`src/rtl/tick_event_scheduler.sv`:
```
// Periodic event generator: per-channel tick counters feeding pending bits,
// drained through one round-robin arbitrated valid/ready event port.
module tick_event_scheduler #(
    parameter  int N_CH  = 4,
    parameter  int CNT_W = 8,
    localparam int CH_W  = $clog2(N_CH)
) (
    input  logic             clk,
    input  logic             rst_n,
    input  logic             tick,
    input  logic             cfg_we,
    input  logic [CH_W-1:0]  cfg_ch,
    input  logic [CNT_W-1:0] cfg_period,
    input  logic             cfg_en,
    output logic             ev_valid,
    input  logic             ev_ready,
    output logic [CH_W-1:0]  ev_ch,
    output logic [N_CH-1:0]  overrun,
    input  logic             overrun_clr
);

    typedef enum logic {IDLE, PRESENT} state_t;

    state_t            state;
    state_t            state_nxt;
    logic [CNT_W-1:0]  period [N_CH];
    logic [CNT_W-1:0]  cnt    [N_CH];
    logic [N_CH-1:0]   en;
    logic [N_CH-1:0]   pending;
    logic [N_CH-1:0]   pending_nxt;
    logic [N_CH-1:0]   ovr_set;
    logic [N_CH-1:0]   fire;
    logic [N_CH-1:0]   cfg_hit;
    logic [N_CH-1:0]   eligible;
    logic [N_CH-1:0]   gnt_mask;
    logic [CH_W-1:0]   last_grant;
    logic [CH_W-1:0]   gnt_ch;
    logic [CH_W-1:0]   idx_c;
    logic              gnt_found;
    logic              grant;

    assign ev_valid = (state == PRESENT);

    always_comb begin
        fire    = '0;
        cfg_hit = '0;
        for (int i = 0; i < N_CH; i++) begin
            cfg_hit[i] = cfg_we && (cfg_ch == CH_W'(i));
            fire[i]    = tick && en[i] && (period[i] != '0)
                         && (cnt[i] == period[i] - 1'b1);
        end
    end

    // A channel being rewritten this cycle drops its pending event, so it
    // must not be granted either.
    assign eligible = pending & ~cfg_hit;

    always_comb begin
        gnt_found = 1'b0;
        gnt_ch    = '0;
        idx_c     = '0;
        for (int k = 1; k <= N_CH; k++) begin
            idx_c = CH_W'((int'(last_grant) + k) % N_CH);
            if (!gnt_found && eligible[idx_c]) begin
                gnt_found = 1'b1;
                gnt_ch    = idx_c;
            end
        end
    end

    always_comb begin
        state_nxt = state;
        grant     = 1'b0;
        unique case (state)
            IDLE: begin
                if (gnt_found) begin
                    grant     = 1'b1;
                    state_nxt = PRESENT;
                end
            end
            PRESENT: begin
                if (ev_ready) begin
                    if (gnt_found) grant = 1'b1;
                    else           state_nxt = IDLE;
                end
            end
            default: state_nxt = IDLE;
        endcase
    end

    always_comb begin
        gnt_mask = '0;
        if (grant) gnt_mask[gnt_ch] = 1'b1;
    end

    // Priority per channel: config write, then a fire, then the grant.
    always_comb begin
        pending_nxt = pending;
        ovr_set     = '0;
        for (int i = 0; i < N_CH; i++) begin
            if (cfg_hit[i])       pending_nxt[i] = 1'b0;
            else if (fire[i])     pending_nxt[i] = 1'b1;
            else if (gnt_mask[i]) pending_nxt[i] = 1'b0;
            ovr_set[i] = fire[i] && pending[i]
                         && !gnt_mask[i] && !cfg_hit[i];
        end
    end

    always_ff @(posedge clk or negedge rst_n) begin
        if (!rst_n) begin
            state <= IDLE;
        end else begin
            state <= state_nxt;
        end
    end

    always_ff @(posedge clk or negedge rst_n) begin
        if (!rst_n) begin
            for (int i = 0; i < N_CH; i++) begin
                period[i] <= '0;
                cnt[i]    <= '0;
            end
            en         <= '0;
            pending    <= '0;
            overrun    <= '0;
            ev_ch      <= '0;
            last_grant <= CH_W'(N_CH - 1);
        end else begin
            for (int i = 0; i < N_CH; i++) begin
                if (cfg_hit[i]) begin
                    period[i] <= cfg_period;
                    en[i]     <= cfg_en;
                    cnt[i]    <= '0;
                end else if (tick && en[i] && period[i] != '0) begin
                    cnt[i] <= fire[i] ? '0 : cnt[i] + 1'b1;
                end
            end
            pending <= pending_nxt;
            overrun <= (overrun & ~{N_CH{overrun_clr}}) | ovr_set;
            if (grant) begin
                ev_ch      <= gnt_ch;
                last_grant <= gnt_ch;
            end
        end
    end

endmodule

```
`config.mk`:
```
export PLATFORM = asap7
export DESIGN_NAME = tick_event_scheduler
export DESIGN_NICKNAME = d
export VERILOG_FILES = /design/src/rtl/tick_event_scheduler.sv
export SDC_FILE = /design/constraint.sdc
export NUM_CORES = 1
export LEC_CHECK = 0
export ABC_AREA = 0
export BUFFER_PORTS_ARGS = -buffer_cell BUFx2_ASAP7_75t_R
export CAP_MARGIN = 15
export CORE_MARGIN = 1.2
export CORE_UTILIZATION = 35
export CORNER = WC
export CTS_BUF_LIST = BUFx16f_ASAP7_75t_R
export DETAILED_ROUTE_END_ITERATION = 16
export GPL_ROUTABILITY_DRIVEN = 0
export PLACE_DENSITY = 0.55
export SETUP_SLACK_MARGIN = 2.0
export SLEW_MARGIN = 5
export SYNTH_ARGS = -nofsm -noshare
export SYNTH_HDL_FRONTEND = slang
export SYNTH_SLANG_ARGS = --single-unit
```
`constraint.sdc`:
```
# times in ps, capacitances in fF
create_clock -name clk -period 820 [get_ports clk]
set_input_delay 41 -clock clk [delete_from_list [all_inputs] [get_ports clk]]
set_output_delay 41 -clock clk [all_outputs]
set_load 1 [all_outputs]
```
; Yosys cells after proc, flatten, opt, wreduce, memory -nomap -nowiden
; Cells that the tools add are included.
[word_totals]
out_inout_bits = 7
ff_bits = 81
word_cells = 155
in_bits = 17
[op_classes]
n_mux = 48
bitwise = 6
n_reduce_logical = 56
add_sub_neg = 12
magnitude_cmp = 6
n_eq_ne = 7
[op_table]
columns = cell, count
row1 = $mux W8, 12
row2 = $add A8 B1 Y8 const B, 4
row3 = $eq A8 B8 Y1, 4
row4 = $logic_and A1 B1 Y1, 32
row5 = $reduce_bool A8 Y1, 4
row6 = $sub A8 B1 Y8 const B, 4
row7 = $mux W1, 24
row8 = $lt A2 B3 Y1 const B, 5
row9 = $reduce_bool A3 Y1, 4
row10 = $logic_not A1 Y1, 11
row11 = $and A4 B4 Y4, 2
row12 = $bmux W1 S2, 4
row13 = $mux W2, 4
row14 = $not A4 Y4, 2
row15 = $reduce_bool A2 Y1, 4
row16 = $add A2 B1 Y2 const B, 2
row17 = $add A2 B2 Y2 const B, 2
row18 = $eq A2 B2 Y1 const B, 2
row19 = $mux W4, 1
row20 = $or A4 B4 Y4, 1
row21 = $pmux W1 S2, 2
row22 = $demux W1 S2, 1
row23 = $eq A2 B1 Y1 const B, 1
row24 = $ge A2 B1 Y1 const B, 1
row25 = 2 further kinds, 2

; Depth between registers and ports, before layout
; Gate-level depths: netlist (run 1).
[logic_depth]
ltp_word = 25
mapped_depth = 10
depth_no_buf = 7

; Worst setup path before layout (run 1)
; No wires, ideal clock.
[synth_path]
path_type = register to register
startpoint = register period[17] (netlist bit)
endpoint = register cnt[22] (netlist bit)
slack_ps = 301.4
arrival_ps = 505.7
path_stages_with_launch = 8
synth_period_minus_slack_ps = 518.6
path_buffers = 0
setup_ps = 13.0
required_time_ps = 807.0
path_cell_list = DFFASRHQNx1 > AND5x1 > AND3x1 > XNOR2x2 > OR4x2 > AND5x2 > AND3x1 > AO221x1
[synth_via]
elab_chain_cells = 6
elab_cells_between_ends = 9
cone_classes = add/sub (1) / eq/ne (1) / mux (3) / reduce/logical (4)
[synth_lines]
columns = item, line
row1 = from (decl), 26  ; logic [CNT_W-1:0] period [N_CH];
row2 = "from (signal, indexed assignment)", 131  ; period[i] <= cfg_period;
row3 = $sub A8 B1 Y8 / $reduce_bool A8 Y1 (equally long branches), "50, 49, 134"
row4 = $eq A8 B8 Y1 / $logic_and A1 B1 Y1 (equally long branches), "50, 49, 134"
row5 = $logic_and A1 B1 Y1, 50  ; && (cnt[i] == period[i] - 1'b1);
row6 = $mux W8, 135  ; cnt[i] <= fire[i] ? '0 : cnt[i] + 1'b1;
row7 = $mux W8, 134  ; end else if (tick && en[i] && period[i] != '0) begin
row8 = $mux W8, 130  ; if (cfg_hit[i]) begin
row9 = "to (signal, indexed assignment)", 135
row10 = to (decl), 27  ; logic [CNT_W-1:0] cnt [N_CH];
; Parallel ways exist; a longest one is shown, timed or not. The select of a mux whose other input is x is not followed.
; A chain may end at the register's enable or synchronous reset.

; Worst setup path after layout (run 1)
[layout_path]
startpoint = register period[16] (netlist bit)
endpoint = register cnt[22] (netlist bit)
; Same word-level chain as after synthesis.

==> results of run 1 <==
## worst min-delay path by stage
| stage | to | slack, ps |
|---|---|---|
| finish | ev_valid | 13 |
| global route | ev_valid | 12 |
| CTS | ev_valid | 10 |
| detailed placement | ev_ch[0] | 83 |
| global placement | ev_valid | 83 |
| floorplan | last_grant[0] | -2 |
## state kept, by name, indices dropped and copies added, names as in the netlist
signal and flops:
en 4, overrun 4, last_grant 2, period 32
ev_valid 1, cnt 32, ev_ch 2, pending 4
## stage by stage
| step | util (%) | worst slack [ps] | cell area (sq um) | hold WS, ps |
|---|---|---|---|---|
| floorplan | - | 301 | 79.3 | -1.84 |
| global placement | 39.2 | 286 | 82.0 | 82.7 |
| detailed placement | 39.2 | 281 | 82.0 | 83.1 |
| CTS | 41.0 | 280 | 85.8 | 9.83 |
| global route | 41.0 | 263 | 85.8 | 11.8 |
| finish | 41.0 | 279 | 85.8 | 13.5 |
## metal layers
metal  up-vias  share of wire, %  routed length, um  global-route usage (%)
M1        1954                 -                  -                       -
M2        2902                41                585                    14.0
M3         189                51                731                    12.3
M4          28               6.5                 93                    1.33
M5           0               2.0                 29                    1.72
M6           0                 0                  0                       0
M7           -                 0                  0                       0
## cells by family (layout without fill, tap and decap cells)
family,Yosys count,after routing,synth area share [%]
buf+inv,83,99,6.19
flops,81,81,40.5
compound gates,137,137,19.5
simple gates,201,201,24.8
xor+xnor,42,42,8.96
other cells,1,81,0.0577
## cells in the mapped netlist
cell	n
AND2x2	27
AND2x4	1
AND3x1	36
AND4x1	8
AND4x2	1
AND5x1	4
AND5x2	1
AO21x1	66
AO21x2	1
AO221x1	2
AO22x1	3
AO22x2	4
AO32x1	8
AOI211x1	1
AOI21x1	10
BUFx2	15
BUFx3	5
BUFx6f	4
DFFASRHQNx1	81
INVx1	59
NAND2x1	24
NAND3x1	2
NOR2x1	45
NOR2x2	1
NOR3x1	4
OA211x2	5
OA21x2	16
OA222x2	1
OA22x2	2
OA31x2	4
OA33x2	2
OAI21x1	8
OAI22x1	4
OR2x2	15
OR3x1	23
OR4x1	7
OR4x2	1
OR5x1	1
TIEHIx1	1
XNOR2x1	3
XNOR2x2	21
XOR2x1	1
XOR2x2	17
## power by group
group / internal, mW / switching [mW] / total (mW)
logic: 0.0625 / 0.0531 / 0.116
registers: 0.0936 / 0.0240 / 0.118
clock network: 0.0628 / 0.0432 / 0.106
total: 0.219 / 0.120 / 0.340
## layout make-up
type	count	area (sq um)
clock buffers	9	2.89
clock inverters	7	0.875
fillers	1038	124
inverters	59	2.58
multi-input cells	380	40.3
flip-flops and latches	81	30.7
well taps	106	3.09
tie cells	81	3.54
repair buffers	24	1.76
## worst max-delay path, stage by stage, from the launching register on
cell,delay [ps]
DFFASRHQNx1,112
AND5x1,85
AND3x1,58
XNOR2x2,60
OR4x2,75
AND5x2,62
AND3x1,31
AO221x1,46
==> flow_summary.toml, run 1 <==
[outcome]
run_status = "finished clean"

[synth]
synth_seq_cells = 81
seq_area_frac_synth_pct = 40.5
syn_avg_cell_area_sq_um = 0.139
synth_top_area_share_pct = 40.5
synth.area.top_cells = "DFFASRHQNx1 (41%), AO21x1 (7.6%), NOR2x1 (5.2%)"
ys_warn_count = 1
syn_area_sq_um = 75.8
synth_cells = 545
synth_top_area_cell = "DFFASRHQNx1"
yosysUniqueCellTypes = 43

[clock_tree]
cts-buffers-inserted = 9
root_buffer = "BUFx16f"
cts_sinks = 81
postCtsResizedCells = 0
cts.htree.levels = 3
cts_tree = "built"
cts_setup_buffers = 0
clk_latency_ps = 67
cts_hold_buf = 0
clkTransAtPathRegs_ps = 17
clk_path_buf_depth = 2

[cells_and_area]
layout.cells.non_filler = 747
nets = 653
antenna_cells = 0
layout_common_cells = "DFFASRHQNx1 (81), TIEHIx1 (81), AO21x1 (66)"
drive_above_1_share_pct = 25.0
syn2layout_area_growth_pct = 13.2

[floorplan]
die-area_sq_um = 293
die_w_um = 17.1
core_sq_um = 209
ios = 24
start_util_pct = 36.2
rows = 53
die_h_um = 17.1

[setup_path]
rr_worst_depth = 7
critPathRequiredTime_ps = 875
crit_end = "cnt[22]"
crit_start = "period[16]"
critPathLaunchType = "flip-flop"
critPathKind = "reg2reg"
path_max_fanout = 8
timing.rr.end = "cnt[22]"
end_kind = "flip-flop"
r2r_slack_ps = 279
regToRegStartpoint = "period[16]"
crit_arrival_ps = 597

[timing]
fin_crit_sh_pct = 66.0
rsz0062_at_grt = "no"
relSlewSlack_pct = 23.7
finalSetupViolations = 0
finalHoldViolCount = 0
timing.fmax_mhz = 1850
finalSetupTns_ps = 0
worstMarginPinSlew_ps = 244
slew_viol_final = 0
period_needed_ps = 541
clock_skew_ps = 4.87

[worst_hold_path]
min-delay-start = "ev_ready"
hold_path_depth = 3
hold_path.class = "in2reg"

[routing]
drc_errors = 0
drt_iter0_drc = 115
wl_per_cell_um = 1.93
vias = 5073
via_per_inst = 6.79
ant_nets = 0
routed_wl_um = 1440
first_pass_iters = 3

[pwr]
powerDensity_nw_per_um2 = 3960
power.total_uw = 340
p_leak_nw = 827
vdd_drop_max_v = 0.00126

[run]
drv_cap = 0

[grt]
grt_pass1_vias = 4749
groute.usage.overall_pct = 6.03
grt_overflow_total = 0
grt_pass1_wl_um = 2340
grt_start_max_net_pins = 52

[placed_design]
port_buffers = 23
placed_cells = 731
hpwl_um = 1070
No activity file was read; power rests on OpenSTA's default activity.
==> inputs of run 2 (changes only) <==
PLACE_DENSITY = 0.57   (was 0.55)
clock period = 470 ps   (was 820 ps; I/O delays follow)
==> flow_summary.toml, run 2 (synthesized netlist as in run 1, its figures left out) <==
[setup_path]
crit_arrival_ps = 552
end_kind = "flip-flop"
critPathLaunchType = "flip-flop"
critPathRequiredTime_ps = 525
critPathKind = "reg2reg"
path_max_fanout = 8

[timing]
post-route-worst-setup-slack_ps = -26.9
worstMarginPinSlew_ps = 216
rsz0062_at_grt = "yes"
period_needed_ps = 497
fin_crit_sh_pct = 106
timing.fmax_mhz = 2010
finalSetupViolations = 8
finalSetupTns_ps = -102
relSlewSlack_pct = 32.6
slew_viol_final = 0
finalHoldViolCount = 0
clock_skew_ps = 5.18

[run]
drv_cap = 0

[floorplan]
start_util_pct = 36.2
die-area_sq_um = 293
rows = 53
die_w_um = 17.1
core_sq_um = 209
ios = 24
die_h_um = 17.1

[routing]
ant_nets = 0
drc_errors = 0
via_per_inst = 6.60
m3_length_um = 805
routed_wl_um = 1610
first_pass_iters = 3
vias = 5594
drt-m2-wl_um = 675
dr_wl_m4_um = 97
wl_per_cell_um = 1.90
drt_iter0_drc = 84

[clock_tree]
root_buffer = "BUFx16f"
clk_latency_ps = 67
cts.htree.levels = 3
clk_path_buf_depth = 2
cts-buffers-inserted = 9
clkTransAtPathRegs_ps = 18
cts_sinks = 81
cts_tree = "built"

[cells_and_area]
antenna_cells = 0
syn2layout_area_growth_pct = 24.3
reg.largest.list = "cnt: 32 flops, period: 32 flops"
drive_above_1_share_pct = 36.6
fill_cells = 1066
multi_input_area_sq_um = 41.5
nets = 753
final_common_cell = "BUFx2"
final_core_util_pct = 45.0
layout_common_cells = "BUFx2 (105), DFFASRHQNx1 (81), TIEHIx1 (81)"
seqCellArea_sq_um = 30.7

[pwr]
powerDensity_nw_per_um2 = 6650
p_leak_nw = 965
vdd_drop_max_v = 0.00221
power.total_uw = 627

[grt]
grt_pass1_vias = 5128
groute.usage.overall_pct = 6.65
grt_overflow_total = 0
grt_pass1_wl_um = 2550
grt_start_max_net_pins = 43

[placed_design]
port_buffers = 23
hpwl_um = 1190
pre_cts_slack_ps = -31.5

[outcome]
run_status = "finished with violations"
violations = "negative setup slack"

[worst_hold_path]
hold_path.class = "in2reg"
run 2: cell types whose count changed in the layout (fill, tap and decap cells not counted), moves of 3 or more:
cell    before  now
AND4x1       8    5
BUFx2       23  105
AO21x1      66   63
AND4x2       1    4
BUFx3        1   14
BUFx6f       0    4
AO21x2       1    4
run 2: layer usage:
layer	part of all wire, %	track usage, %	vias up
M7	0	0	-
M6	0	0	0
M5	2.0	2.02	0
M4	6.0	1.25	23
M3	50	13.2	238
M2	42	15.9	3175
M1	-	-	2158
run 2: path summary, 6_finish.rpt:
kind,startpoint,to,slack (ps),cells after the start
max reg2reg,period[18],cnt[22],-27,8
min,cfg_period[5],period[13],1,2
max in group asynchronous,rst_n,cnt[0],310,3
max,period[18],cnt[22],-27,8
min in group asynchronous,rst_n,cnt[21],18,2
min reg2reg,ev_ch[0],ev_ch[0],86,1
run 2: repair_timing:
item	in CTS	in global routing
setup buffers	17	7
gates resized for setup	6	10
endpoints found under the hold margin	17	1
pin swaps	19	22
setup endpoints to repair	29	39
hold buffers	4	1
gates cloned	1	0
run 2: through the flow:
stage                     hold slack [ps]  instances  area [sq um]
after global placement               64.8        801          87.8
after global routing                0.827        847          94.2
after CTS                           0.830        839          93.3
after floorplan                     -19.3        625          80.0
final                                1.08        847          94.2
after detailed placement             66.3        801          87.8
run 2: critical path, stage by stage, from the launching register on:
cell and delay, ps:
DFFASRHQNx1 109, BUFx3 44, XOR2x2 52, XOR2x2 41, OA21x2 37, OR4x2 76
AND5x2 53, AND3x1 29, AO221x1 45
run 2: area by class of cell:
cell class                      instances  share of cell area, %
Tie cell                               81                   3.76
Tap cell                              106                   3.28
Multi-Input combinational cell        381                   44.0
Timing Repair Buffer                  123                   10.0
Sequential cell                        81                   32.6
Clock inverter                          7                  0.495
Inverter                               59                   2.74
Clock buffer                            9                   3.06
run 2: where the power goes:
| group | leakage [nW] | internal, mW | total [mW] | switching, mW |
|---|---|---|---|---|
| logic | 724 | 0.139 | 0.260 | 0.120 |
| clock network | 70.0 | 0.106 | 0.176 | 0.0691 |
| registers | 171 | 0.163 | 0.191 | 0.0278 |
==> inputs of run 3 (changes only) <==
CORE_ASPECT_RATIO = 0.7   (was not set)
==> flow_summary.toml, run 3 (synthesized netlist as in run 1, its figures left out) <==
[outcome]
run_status = "finished with violations"
violations = "negative setup slack"

[routing]
wl_per_cell_um = 1.99
vias = 5607
ant_nets = 0
first_pass_iters = 4
drt_iter0_drc = 139
routed_wl_um = 1640
via_per_inst = 6.78
drc_errors = 0

[placed_design]
hpwl_um = 1220
port_buffers = 23
placed_cell_area_sq_um = 87.1
placed_cells = 782

[floorplan]
die_h_um = 14.7
start_util_pct = 35.7
die_w_um = 20.0
ios = 24
core_sq_um = 213
die-area_sq_um = 294
rows = 45

[timing]
post-route-worst-setup-slack_ps = -21.1
fin_hold_ws_ps = 2.53
worstMarginPinSlew_ps = 218
period_needed_ps = 491
timing.fmax_mhz = 2040
finalHoldViolCount = 0
finalSetupTns_ps = -75.1
rsz0062_at_grt = "yes"
finalSetupViolations = 6
relSlewSlack_pct = 32.0
slew_viol_final = 0
fin_crit_sh_pct = 104
clock_skew_ps = 5.39

[pwr]
p_int_uw = 408
vdd_drop_max_v = 0.00244
pwr-share-seq_pct = 30.9
p_leak_nw = 964
p_clk_share_pct = 27.9
switchingPower_uw = 216
p_comb_share_pct = 41.2
powerDensity_nw_per_um2 = 6680
p_sw_share_pct = 34.5

[cells_and_area]
drive_above_1_share_pct = 36.4
syn2layout_area_growth_pct = 23.3
layout_common_cells = "BUFx2 (101), DFFASRHQNx1 (81), TIEHIx1 (81)"
nets = 749
layout.cells.non_filler = 827
final_common_cell = "BUFx2"
fill_cells = 1053
reg.largest.list = "cnt: 32 flops, period: 32 flops"
final_core_util_pct = 43.9
final_area_sq_um = 93.4
antenna_cells = 0

[grt]
grt_busiest_layer = "M2"
grt_pass1_vias = 5192
grt_start_max_net_pins = 42
grt_pass1_wl_um = 2630
use_m2_pct = 17.9
gr-usage-m4_pct = 1.63
grt_overflow_total = 0
grt_use_m3_pct = 12.8
groute.usage.overall_pct = 7.01

[clock_tree]
root_buffer = "BUFx16f"
clkTransAtPathRegs_ps = 18
cts-buffers-inserted = 9
cts.htree.levels = 3
cts_sinks = 81
clk_latency_ps = 68
cts_tree = "built"
clk_path_buf_depth = 2

[setup_path]
critPathLaunchType = "flip-flop"
critPathRequiredTime_ps = 526
path_max_fanout = 8
rr_worst_depth = 8
critPathKind = "reg2reg"
crit_arrival_ps = 547
end_kind = "flip-flop"

[run]
drv_cap = 0

[worst_hold_path]
hold_path.class = "in2reg"
hold_path_depth = 2
==> run 3: cell types whose count changed in the layout (fill, tap and decap cells not counted), sizes merged <==
| cell | previous run | this run |
|---|---|---|
| BUF | 132 | 128 |
==> run 3: repair_timing <==
action,CTS,global route
setup buffers,17,8
gates cloned,1,0
endpoints found under the hold margin,26,0
resized for setup,6,8
pin swaps,10,24
hold buffers,3,0
endpoints found under the setup margin,21,29
==> run 3: routing by layer <==
metal	vias up	wire, um
M1	2150	-
M4	26	111
M2	3179	746
M6	0	0
M5	0	44
M3	252	740
M7	-	0
==> run 3: power by group through the flow <==
| stage | logic (mW) | registers, mW | clock network [mW] |
|---|---|---|---|
| after CTS | 0.252 | 0.193 | 0.177 |
| final | 0.257 | 0.193 | 0.174 |
| after detailed placement | 0.240 | 0.196 | 0 |
| after global placement | 0.237 | 0.196 | 0 |
| after floorplan | 0.191 | 0.198 | 0 |
| after global routing | 0.271 | 0.196 | 0.181 |
==> run 3: cell type report <==
| cell class | instances | area [sq um] | area share [%] |
|---|---|---|---|
| Clock buffer | 9 | 2.89 | 3.09 |
| Clock inverter | 7 | 0.467 | 0.499 |
| Inverter | 59 | 2.58 | 2.76 |
| Multi-Input combinational cell | 381 | 41.5 | 44.5 |
| Sequential cell | 81 | 30.7 | 32.9 |
| Tap cell | 90 | 2.62 | 2.81 |
| Tie cell | 81 | 3.54 | 3.79 |
| Timing Repair Buffer | 119 | 9.08 | 9.72 |
==> run 3: path summary, 6_finish.rpt <==
path	from	end	slack (ps)
setup / recovery	period[18]	cnt[22]	-21
hold / removal	cfg_period[6]	period[30]	3
setup reg to reg	period[18]	cnt[22]	-21
hold reg to reg	ev_ch[0]	ev_ch[0]	85
max in group asynchronous	rst_n	period[14]	291
min in group asynchronous	rst_n	cnt[29]	6
==> run 3: through the flow <==
step	total power, mW	worst slack, ps
global placement	0.432	-20.7
floorplan	0.389	-31.9
global route	0.648	-35.4
detailed placement	0.435	-31.5
CTS	0.622	-23.1
finish	0.624	-21.1
==> run 3: critical path, stage by stage, from the launching register on <==
cell         delay, ps
DFFASRHQNx1        107
BUFx3               43
XOR2x2              51
XOR2x2              41
OA21x2              36
OR4x2               75
AND5x2              53
AND3x1              29
AO221x1             45
